File: src/rtl/booth_pkg.sv
// ============================================================================
//  Module  : booth_pkg
//  Brief   : Shared state encoding and Booth decode constants for booth_seq_mult
//  Revision: 1.0
// ============================================================================
`default_nettype none

package booth_pkg;

    localparam int DEFAULT_WIDTH = 32;

    // {Q[0], Q_1} pairs that trigger an add or a subtract of M
    localparam logic [1:0] BOOTH_ADD = 2'b01;
    localparam logic [1:0] BOOTH_SUB = 2'b10;

    typedef enum logic [1:0] {
        IDLE = 2'd0,
        ITER = 2'd1,
        DONE = 2'd2
    } state_e;

endpackage

`default_nettype wire

File: src/rtl/booth_step.sv
// ============================================================================
//  Module  : booth_step
//  Brief   : One combinational radix-2 Booth iteration (add/sub then shift)
//  Revision: 1.0
// ============================================================================
`default_nettype none

module booth_step
    import booth_pkg::*;
#(
    parameter int WIDTH = DEFAULT_WIDTH
) (
    input  logic [WIDTH:0]   a_i,
    input  logic [WIDTH-1:0] q_i,
    input  logic             q1_i,
    input  logic [WIDTH-1:0] m_i,
    output logic [WIDTH:0]   a_o,
    output logic [WIDTH-1:0] q_o,
    output logic             q1_o
);

    logic [WIDTH:0] m_ext;
    logic [WIDTH:0] sum;

    // One guard bit on A keeps the subtraction of the most-negative M exact
    assign m_ext = {m_i[WIDTH-1], m_i};

    always_comb begin
        sum = a_i;
        case ({q_i[0], q1_i})
            BOOTH_ADD: sum = a_i + m_ext;
            BOOTH_SUB: sum = a_i - m_ext;
            default:   sum = a_i;
        endcase
    end

    assign a_o  = {sum[WIDTH], sum[WIDTH:1]};
    assign q_o  = {sum[0], q_i[WIDTH-1:1]};
    assign q1_o = q_i[0];

endmodule

`default_nettype wire

File: src/rtl/booth_seq_mult.sv
// ============================================================================
//  Module  : booth_seq_mult
//  Brief   : Sequential radix-2 Booth signed multiplier, WIDTH iterations/op
//  Revision: 1.0
// ============================================================================
`default_nettype none

module booth_seq_mult
    import booth_pkg::*;
#(
    parameter int WIDTH = DEFAULT_WIDTH
) (
    input  logic                 clk,
    input  logic                 rst,
    input  logic                 start,
    input  logic [WIDTH-1:0]     multiplicand,
    input  logic [WIDTH-1:0]     multiplier,
    output logic [2*WIDTH-1:0]   product,
    output logic                 busy,
    output logic                 done
);

    localparam int CNT_W = $clog2(WIDTH + 1);

    state_e               state_q, state_d;
    logic [WIDTH:0]       a_q, a_d;
    logic [WIDTH-1:0]     q_q, q_d;
    logic                 q1_q, q1_d;
    logic [WIDTH-1:0]     m_q, m_d;
    logic [CNT_W-1:0]     cnt_q, cnt_d;
    logic [2*WIDTH-1:0]   prod_q, prod_d;
    logic                 busy_q, busy_d;
    logic                 done_q, done_d;

    logic [WIDTH:0]       step_a;
    logic [WIDTH-1:0]     step_q;
    logic                 step_q1;

    booth_step #(
        .WIDTH (WIDTH)
    ) u_step (
        .a_i  (a_q),
        .q_i  (q_q),
        .q1_i (q1_q),
        .m_i  (m_q),
        .a_o  (step_a),
        .q_o  (step_q),
        .q1_o (step_q1)
    );

    always_ff @(posedge clk) begin
        if (rst) begin
            state_q <= IDLE;
            a_q     <= '0;
            q_q     <= '0;
            q1_q    <= 1'b0;
            m_q     <= '0;
            cnt_q   <= '0;
            prod_q  <= '0;
            busy_q  <= 1'b0;
            done_q  <= 1'b0;
        end else begin
            state_q <= state_d;
            a_q     <= a_d;
            q_q     <= q_d;
            q1_q    <= q1_d;
            m_q     <= m_d;
            cnt_q   <= cnt_d;
            prod_q  <= prod_d;
            busy_q  <= busy_d;
            done_q  <= done_d;
        end
    end

    always_comb begin
        state_d = state_q;
        a_d     = a_q;
        q_d     = q_q;
        q1_d    = q1_q;
        m_d     = m_q;
        cnt_d   = cnt_q;
        prod_d  = prod_q;
        busy_d  = busy_q;
        done_d  = 1'b0;

        case (state_q)
            IDLE: begin
                if (start) begin
                    m_d     = multiplicand;
                    q_d     = multiplier;
                    a_d     = '0;
                    q1_d    = 1'b0;
                    cnt_d   = CNT_W'(WIDTH);
                    busy_d  = 1'b1;
                    state_d = ITER;
                end
            end
            ITER: begin
                a_d   = step_a;
                q_d   = step_q;
                q1_d  = step_q1;
                cnt_d = cnt_q - CNT_W'(1);
                // Final iteration: the shifted {A,Q} already holds the product
                if (cnt_q == CNT_W'(1)) begin
                    prod_d  = {step_a[WIDTH-1:0], step_q};
                    done_d  = 1'b1;
                    state_d = DONE;
                end
            end
            DONE: begin
                busy_d  = 1'b0;
                state_d = IDLE;
            end
            default: begin
                state_d = IDLE;
            end
        endcase
    end

    assign product = prod_q;
    assign busy    = busy_q;
    assign done    = done_q;

endmodule

`default_nettype wire
File: config.mk
export PLATFORM = ihp-sg13g2
export DESIGN_NAME = booth_seq_mult
export DESIGN_NICKNAME = d
export VERILOG_FILES = /design/src/rtl/booth_pkg.sv /design/src/rtl/booth_step.sv /design/src/rtl/booth_seq_mult.sv
export SDC_FILE = /design/constraint.sdc
export NUM_CORES = 1
export LEC_CHECK = 0
export ABC_AREA = 1
export BUFFER_PORTS_ARGS = -buffer_cell sg13g2_buf_2
export CAP_MARGIN = 20
export CELL_PAD_IN_SITES_DETAIL_PLACEMENT = 0
export CELL_PAD_IN_SITES_GLOBAL_PLACEMENT = 1
export CORE_ASPECT_RATIO = 1.2
export CORE_MARGIN = 20
export CORE_UTILIZATION = 46
export CTS_CLUSTER_DIAMETER = 100
export CTS_CLUSTER_SIZE = 8
export DETAILED_ROUTE_END_ITERATION = 12
export GPL_TIMING_DRIVEN = 0
export PLACE_DENSITY = 0.92
export SLEW_MARGIN = 20
export SYNTH_ARGS = -nofsm -noshare
export SYNTH_HDL_FRONTEND = slang
export SYNTH_HIERARCHICAL = 1
export SYNTH_SLANG_ARGS = --single-unit
File: constraint.sdc
create_clock -name clk -period 4.4 [get_ports clk]
set_input_delay 0.22 -clock clk [delete_from_list [all_inputs] [get_ports clk]]
set_output_delay 0.22 -clock clk [all_outputs]
set_load 0.01 [all_outputs]
==> results list, run 1 <==
- Run status: finished, violations left
* Violations in the final reports: max-fanout violations
- Vias in the first global route: 9807
* Starting density of the core: a little under half
- STA classifies the critical path endpoint as a register.
- The startpoint identified for the worst register-to-register timing path is m_q[0].
* Average wire per standard cell: 23.4 microns
- TritonCTS buffer count: a little under 50
- Dividing the final minimum period by the clock period gives 87.5%.
- Max-cap violations: 0
- Leaving out fill and tap cells, the most frequent cell in the layout is sg13g2_nand2_1.
- The startpoint identified for the worst hold timing path is multiplicand[16].
* CP Max Fanout: 6
- Final Wtd Congestion: between 0.5 and 0.6
- In the global route stage, overall resource usage came out at under 10%.
- TritonCTS built the clock tree.
- Sum Neg Setup Slack: 0 ns
- Among the stages of the critical path, the cell type that occurs most often is sg13g2_nand2_2.
- Worst path arrival time: approximately 4 ns
- Yosys printed 4 warnings.
- Peak supply drop: between 0.005 and 0.006 V
- Pin count of the biggest net entering global routing: 17
- Ratio of routed vias to standard cells: around 5.4
* Max-slew headroom at the worst pin: 80.4%
- Once detail routing completed, the nets flagged for antenna violations numbered 0.
- Hold violation count in the final report: 0
- After detailed placement, the total cell area comes to about 22000 sq um.
- Clock edge transition at the registers on the reported setup and hold paths: ~0.030 ns
- Fraction of final layout cells sized beyond drive strength 1: a little under a fifth
- Summed over all layers, the global routing overflow is 0.
- Worst setup path start: m_q[0]
* Start-to-end type of the worst setup path: register to register
* Relative area change from synthesis to final layout: 26.4%
* Delay contributed by the slowest stage of the critical path: between 0.2 and 0.3 ns
- STA puts the critical path data required time at approximately 4.7 ns.
- Clock tree root buffer cell: sg13g2_buf_8
* Leak: 1130 nW
- Clock sinks: between 150 and 200
* Power after layout: about 4.5 mW
- Die Y: roughly 260 microns
- Based on the critical path, the design can be clocked at up to ~260 MHz.
- Detailed-route DRC error count: 0
* Count of input and output buffers: between 100 and 150
* Register Area: 8430 sq um
- The slowest stage of the critical path belongs to the cell sg13g2_nand4_1.
* Highest-count cells in the layout ignoring fill and taps: sg13g2_nand2_1, sg13g2_a21oi_1, sg13g2_dfrbpq_1, sg13g2_tiehi, sg13g2_buf_2
* Sum of Metal3 wire segment lengths after detailed routing: 17500 microns
* Clock latency at the later pin of the worst-skew pair: approximately 0.38 ns
- In this run the cell area of the synthesized design comes to approximately 19000 sq um.
- Area occupied by multi-input gates: about 8400 sq um
- Share of total power in combinational logic: between 10% and 20%
* Floorplan die width: between 200 and 250 microns
- Power share of the sequential group: about half
- The max-slew violation count came to 0.
* Nets: about 1800
- Reported net switching power: 0.962 mW
- For the finished layout, the period the worst path requires is 3.85 ns.
- Post-synthesis sequential area ratio: a little under half
- The first global-routing pass estimated between 60000 and 70000 microns of wire.
* Top-level I/O count: ~130
- The number of antenna violations at the first check in global routing was 0.
* Total via count after detailed routing: about 9600
- Setup repair after global routing left no endpoint under its margin.
- Power spread over the standard cell area amounts to 192 nW/um^2.
* Final routed wirelength across all metal layers: 41500 microns
- Setup violations remaining at the end of the flow were counted as 0.
- In the final routing, the length of wire on Metal2 measures around 23000 microns.
* Pins over their fanout limit: 1
- The finished cells cover roughly 24000 sq um.
* FILL cells: 2201
- Element type at the critical path start: register
- Once the clock tree was built, the setup fixing pass inserted 0 buffers.
- First-iteration detailed-routing DRC count: 477
- In this run the mean area of a mapped cell was around 14 sq um.
- In this run the core area contains 57 standard-cell rows.
- The number of different library cells used by synthesis comes to 33.
* Buffers from clock root to sink, at most: 3
- Number of well taps: 0
- The floorplan step defined a core boundary enclosing just under 40000 sq um.
- DP Wirelength: roughly 33000 microns
* Cell-internal power: 3.56 mW
* Switching portion of total power: 21.3%
- Metal4 wire length: approximately 1200 microns
- Least-Margin Pin Slew: around 0.49 ns
- The min-delay analysis places its worst path in the category input port to register.
* Area of the die: between 50000 and 60000 sq um
* Number of flip-flops and latches in the synthesized netlist: roughly 170
- First drt pass iteration count: 5
* CTS H-tree lvls: 5
- The cell count after synthesis came out at 1318.
* Worst clock skew: approximately 0.012 ns
* Clock network fraction of total power: 35.9%
- The number of antenna diodes in the final layout is 0.
## final timing paths
| path | end | slack [ns] | cells after the start |
|---|---|---|---|
| max reg2reg | a_q[32] | 0.55 | 37 |
| min | m_q[16] | 0.02 | 3 |
| max | a_q[32] | 0.55 | 37 |
| min reg2reg | product[29] | 0.29 | 2 |
## Yosys cell counts
cell,number,area share [%]
sg13g2_nand2_1,247,9.6
sg13g2_a21oi_1,182,8.9
sg13g2_dfrbpq_1,172,45
sg13g2_inv_1,98,2.9
sg13g2_nand3_1,96,4.7
sg13g2_o21ai_1,82,4.0
sg13g2_nand2_2,72,4.2
sg13g2_nor2_1,69,2.7
sg13g2_buf_1,65,2.5
sg13g2_nor2b_1,41,2.0
sg13g2_xnor2_1,36,2.8
sg13g2_nand2b_1,33,1.6
sg13g2_buf_2,18,0.88
sg13g2_nor2_2,17,0.99
sg13g2_buf_4,15,1.2
sg13g2_xor2_1,14,1.1
sg13g2_or2_1,10,0.49
sg13g2_and2_1,7,0.34
sg13g2_buf_16,6,1.5
sg13g2_inv_2,6,0.23
sg13g2_nand2b_2,6,0.47
sg13g2_a21oi_2,4,0.31
sg13g2_nand3b_1,4,0.27
sg13g2_a22oi_1,3,0.17
sg13g2_inv_4,3,0.18
sg13g2_nand4_1,3,0.18
sg13g2_nor3_1,2,0.097
sg13g2_nor3_2,2,0.18
sg13g2_a21o_1,1,0.068
sg13g2_buf_8,1,0.13
sg13g2_nor2b_2,1,0.068
sg13g2_or3_1,1,0.068
sg13g2_tiehi,1,0.039
## what timing repair did
item | in CTS | in global routing
endpoints found under the hold margin | 20 | 5
resized for setup | 0 | 0
hold buffers | 20 | 5
## per-layer routing
layer   GRT usage, %  vias up  share of wire, %
Metal2          24.5     4303                55
Metal4         0.157        2               2.8
Metal3          14.5      207                42
Metal1             -     5074                 -
Metal5             0        -            0.0072
## critical path, delay by kind of cell (launching register included)
kind            cells  cell delay, ns
xor+xnor            1            0.16
simple gates       32            2.96
compound gates      2            0.20
flops               1            0.24
buf+inv             2            0.15
## stage by stage
stage	util [%]	setup slack [ns]	hold slack [ns]	std cells
6_report	59.6	0.552	0.0186	1775
4_1_cts	59.4	0.599	0.00000108	1770
3_3_place_gp	53.3	0.782	0.286	1620
5_1_grt	59.6	0.137	0.00385	1775
2_1_floorplan	-	1.33	0.276	1489
3_5_place_dp	54.6	0.650	0.288	1689
## cell type report
type / count / share of cell area [%]
Sequential cell: 172 / 35.8
Multi-Input combinational cell: 933 / 35.8
Buffer: 105 / 4.88
Timing Repair Buffer: 225 / 8.91
Clock inverter: 12 / 0.278
Inverter: 107 / 2.59
Tie cell: 172 / 5.31
Clock buffer: 49 / 6.39
## power by group through the flow
| stage | logic [mW] | registers (mW) | clock network, mW |
|---|---|---|---|
| finish | 0.634 | 2.26 | 1.62 |
| global route | 0.708 | 2.27 | 1.71 |
| CTS | 0.625 | 2.26 | 1.64 |
| detailed placement | 0.609 | 2.28 | 0 |
| global placement | 0.573 | 2.28 | 0 |
| floorplan | 0.445 | 2.27 | 0 |
## state kept, by name (all words and copies together) (netlist names)
name	cells
busy	1
m_q	32
product	64
q1_q	1
q_q	32
cnt_q	6
state_q	2
a_q	33
done	1
## logic make-up (layout without fill, tap and decap cells)
family | count (synthesis) | in the layout | share of synthesized area, %
compound gates | 272 | 272 | 13.4
xor+xnor | 50 | 50 | 3.90
buf+inv | 212 | 498 | 9.44
flops | 172 | 172 | 45.3
other cells | 1 | 172 | 0.0390
simple gates | 611 | 611 | 28.0
Note: power is estimated with default switching activity, not from simulation.
==> run 2, diff against run 1 <==
--- a/config.mk
+++ b/config.mk
@@ -17,9 +17,8 @@
 export CTS_CLUSTER_SIZE = 8
 export DETAILED_ROUTE_END_ITERATION = 12
 export GPL_TIMING_DRIVEN = 0
-export PLACE_DENSITY = 0.92
+export PLACE_DENSITY_LB_ADDON = 0.1
 export SLEW_MARGIN = 20
 export SYNTH_ARGS = -nofsm -noshare
 export SYNTH_HDL_FRONTEND = slang
-export SYNTH_HIERARCHICAL = 1
 export SYNTH_SLANG_ARGS = --single-unit
==> results list, run 2 <==
- The tool flagged a number of max-cap violations equal to 0.
- Pins over their fanout limit: 1
* Leading area contributor after synthesis: sg13g2_dfrbpq_1
- Entering global routing, the biggest net connects 17 pins.
- The worst setup path is launched from a register.
- Including well taps, the total number of placed cells is between 1500 and 2000.
- The net count of the finished layout is between 1500 and 2000.
* Most common library cells after synthesis: sg13g2_dfrbpq_1, sg13g2_a21oi_1, sg13g2_nand2_1
- Area occupied by multi-input gates: between 7000 and 8000 sq um
- The max-slew violation count is 0.
- TritonCTS buffer count: between 40 and 50
- In this run the worst setup path begins at m_q[0].
* Clock tree from TritonCTS: done
- Clock latency at the later pin of the worst-skew pair: around 0.38 ns
* Number of antenna repair diodes: 0
- From synthesis to final layout, the design area changed by 26.4%.
* Main area contributors after synthesis: sg13g2_dfrbpq_1, sg13g2_a21oi_1, sg13g2_nand2_1
- The clock arrives with between 0.006 and 0.007 ns of skew.
* Die Y: 253 microns
* Worst reg2reg path depth: 35
* Worst path arrival time: slightly below 4 ns
- Setup total negative slack on the finished layout was measured at 0 ns.
* Start-to-end type of the worst setup path: register to register
* First-iteration detailed-routing DRC count: 498
* Number of warning messages in the yosys log: 1
- Most instantiated library cell after synthesis: sg13g2_dfrbpq_1
- After detailed routing, the number of vias per cell comes to between 5 and 6.
- Floorplan die width: 217 microns
- Post-cts hold buffer count: 6
- Fin crit period: about 3.7 ns
- A synthesized cell averages 14.4 sq um.
- After clock tree synthesis, the repair step resized 0 gates.
* Kind of end point of the critical path: register
- Total power divided by cell area: 203 nW/um^2
* Distinct cells, synth: 35
- Delay contributed by the slowest stage of the critical path: around 0.26 ns
- Hold Crit Start: multiplicand[29]
* Most frequently used flop master after synthesis: sg13g2_dfrbpq_1
- In the final layout, the share of cells above drive strength 1 is 13.4%.
- For this run, the top clock speed supported by timing is about 270 MHz.
* Final worst setup slack: 0.669 ns
- Register Area: 8380 sq um
- In the layout the commonest cells are sg13g2_dfrbpq_1, sg13g2_tiehi, sg13g2_a21oi_1.
- Setup repair after global routing missed its margin: false
- Antenna violations before repair: 0
- The die covers ~55000 sq um.
* Worst slack at placement: about 0.70 ns
* Vias in the first global route: 9185
- For this block, the routed nets add up to between 40000 and 50000 microns of wire.
- Area share of the largest cell type after synthesis: between 40% and 50%
- Mapped cell area: roughly 17000 sq um
- Top-level I/O count: around 130
* Area of the core: around 37000 sq um
- Final Wtd Congestion: ~0.54
- Total via count after detailed routing: 9177
- Endpoint of the lowest-slack register-to-register path: product[63]
* Peak supply drop: ~0.0080 V
- The first global-routing pass estimated ~66000 microns of wire.
* Number of instances in the synthesized netlist: 1203
- Leak: ~1000 nW
- Reg2Reg Setup Slack: about 0.67 ns
* Number of flip-flops and latches in the synthesized netlist: 171
- For this run, design rule violations remaining after detail routing come to 0.
- Counting the fill cells in the layout gives about 2100.
- Least-Margin Pin Slew: ~0.49 ns
* Clock sinks: ~170
- CTS H-tree lvls: 5
- Post-CTS Setup Inserts: 0
- Hold violation count in the final report: 0
- The final reports fail on max-fanout violations.
- In the finished design, the share of the clock period the worst path needs comes to around 85%.
* Post-synthesis sequential area ratio: between 40% and 50%
- Measured against its own limit, the worst slew margin works out to 80.5%.
- Antenna-violating nets left: 0
- Classification of the worst-slack hold path: input port to register
- The flow ran to the end, but the final reports show violations.
- CTS placed an instance of sg13g2_buf_8 at the clock tree root.
* Clock edge transition at the registers on the reported setup and hold paths: 0.03 ns
- The floorplan has 55 rows.
- Hold is met by around 0.025 ns.
- Cell Count, Final, Fillers Out: approximately 1600
- Setup violations remaining at the end of the flow were counted as 0.
* Number of well taps: 0
- Average wire per standard cell: around 27 microns
- The initial utilization of the core area, before any placement, comes to 47.2%.
- DP Wirelength: 36500 microns
- Of all nets on the critical path, the largest fanout is 5.
* Total gr overflow: 0
- Buffers from clock root to sink, at most: 3
- Capture point of the critical path: product[63]
- Global-route total usage across every layer: between 10% and 20%
- The first detailed-routing pass ran for 5 iterations.
- Data required time of the critical path: about 4.6 ns
- Among all stages on the critical path, the largest delay is contributed by sg13g2_nand3_1.
- Source of the worst register-to-register timing path: m_q[0]
- Max reg flops: 64
- Count of input and output buffers: ~130
- Cell type with the highest occurrence count on the critical path: sg13g2_nand2_2
## run 2: cell types whose count changed after synthesis, sizes merged, moves of 16 or more
| cell | previous run | this run |
|---|---|---|
| a21oi | 186 | 162 |
| a221oi | 0 | 16 |
| a22oi | 3 | 33 |
| buf | 105 | 66 |
| nand2 | 319 | 175 |
| nand3 | 96 | 53 |
| nor2 | 86 | 122 |
| o21ai | 82 | 111 |
## run 2: worst min-delay path by stage
stage / end / slack, ns / cells past startpoint
6_report: m_q[29] / 0.02 / 3
5_1_grt: m_q[29] / 0.007 / 3
4_1_cts: m_q[29] / 0.002 / 3
3_5_place_dp: product[44] / 0.29 / 2
3_3_place_gp: product[44] / 0.28 / 2
2_1_floorplan: state_q[0] / 0.28 / 1
## run 2: layer usage
metal / part of all wire, % / wire length, microns / global-route usage, %
Metal2: 52 / 23200 / 27.2
Metal3: 43 / 19200 / 16.4
Metal4: 4.3 / 1900 / 0.589
Metal5: 0.51 / 229 / 0.0819
## run 2: critical path: cells and delay by family, from the launching register on
family,cells,cell delay [ns]
compound gates,1,0.09
xor+xnor,1,0.12
simple gates,30,3.01
flops,1,0.22
buf+inv,3,0.15
## run 2: cell families after synthesis
kind of cell           synth area share [%]
AND/OR/NAND/NOR                        22.3
AO/OA/AOI/OAI                          17.8
other                                0.0419
XOR/XNOR                               4.44
buffers and inverters                  7.16
flip-flops                             48.3
## run 2: metrics by stage
stage | util, % | power, mW | instance area [sq um]
CTS | 59.7 | 4.46 | 21900
floorplan | - | 2.65 | 18600
global route | 59.7 | 4.61 | 21900
finish | 59.7 | 4.46 | 21900
detailed placement | 55.2 | 2.84 | 20300
global placement | 53.8 | 2.80 | 19800
## run 2: final cells by class
type / instances / area share, %
Buffer: 67 / 2.65
Multi-Input combinational cell: 847 / 35.2
Sequential cell: 171 / 38.2
Clock inverter: 11 / 0.273
Tie cell: 171 / 5.66
Clock buffer: 49 / 6.86
Timing Repair Buffer: 205 / 8.12
Inverter: 117 / 3.01
## run 2: power breakdown
group	switching [mW]	internal, mW
combinational	0.375	0.223
clock	0.533	1.09
sequential	0.0340	2.21
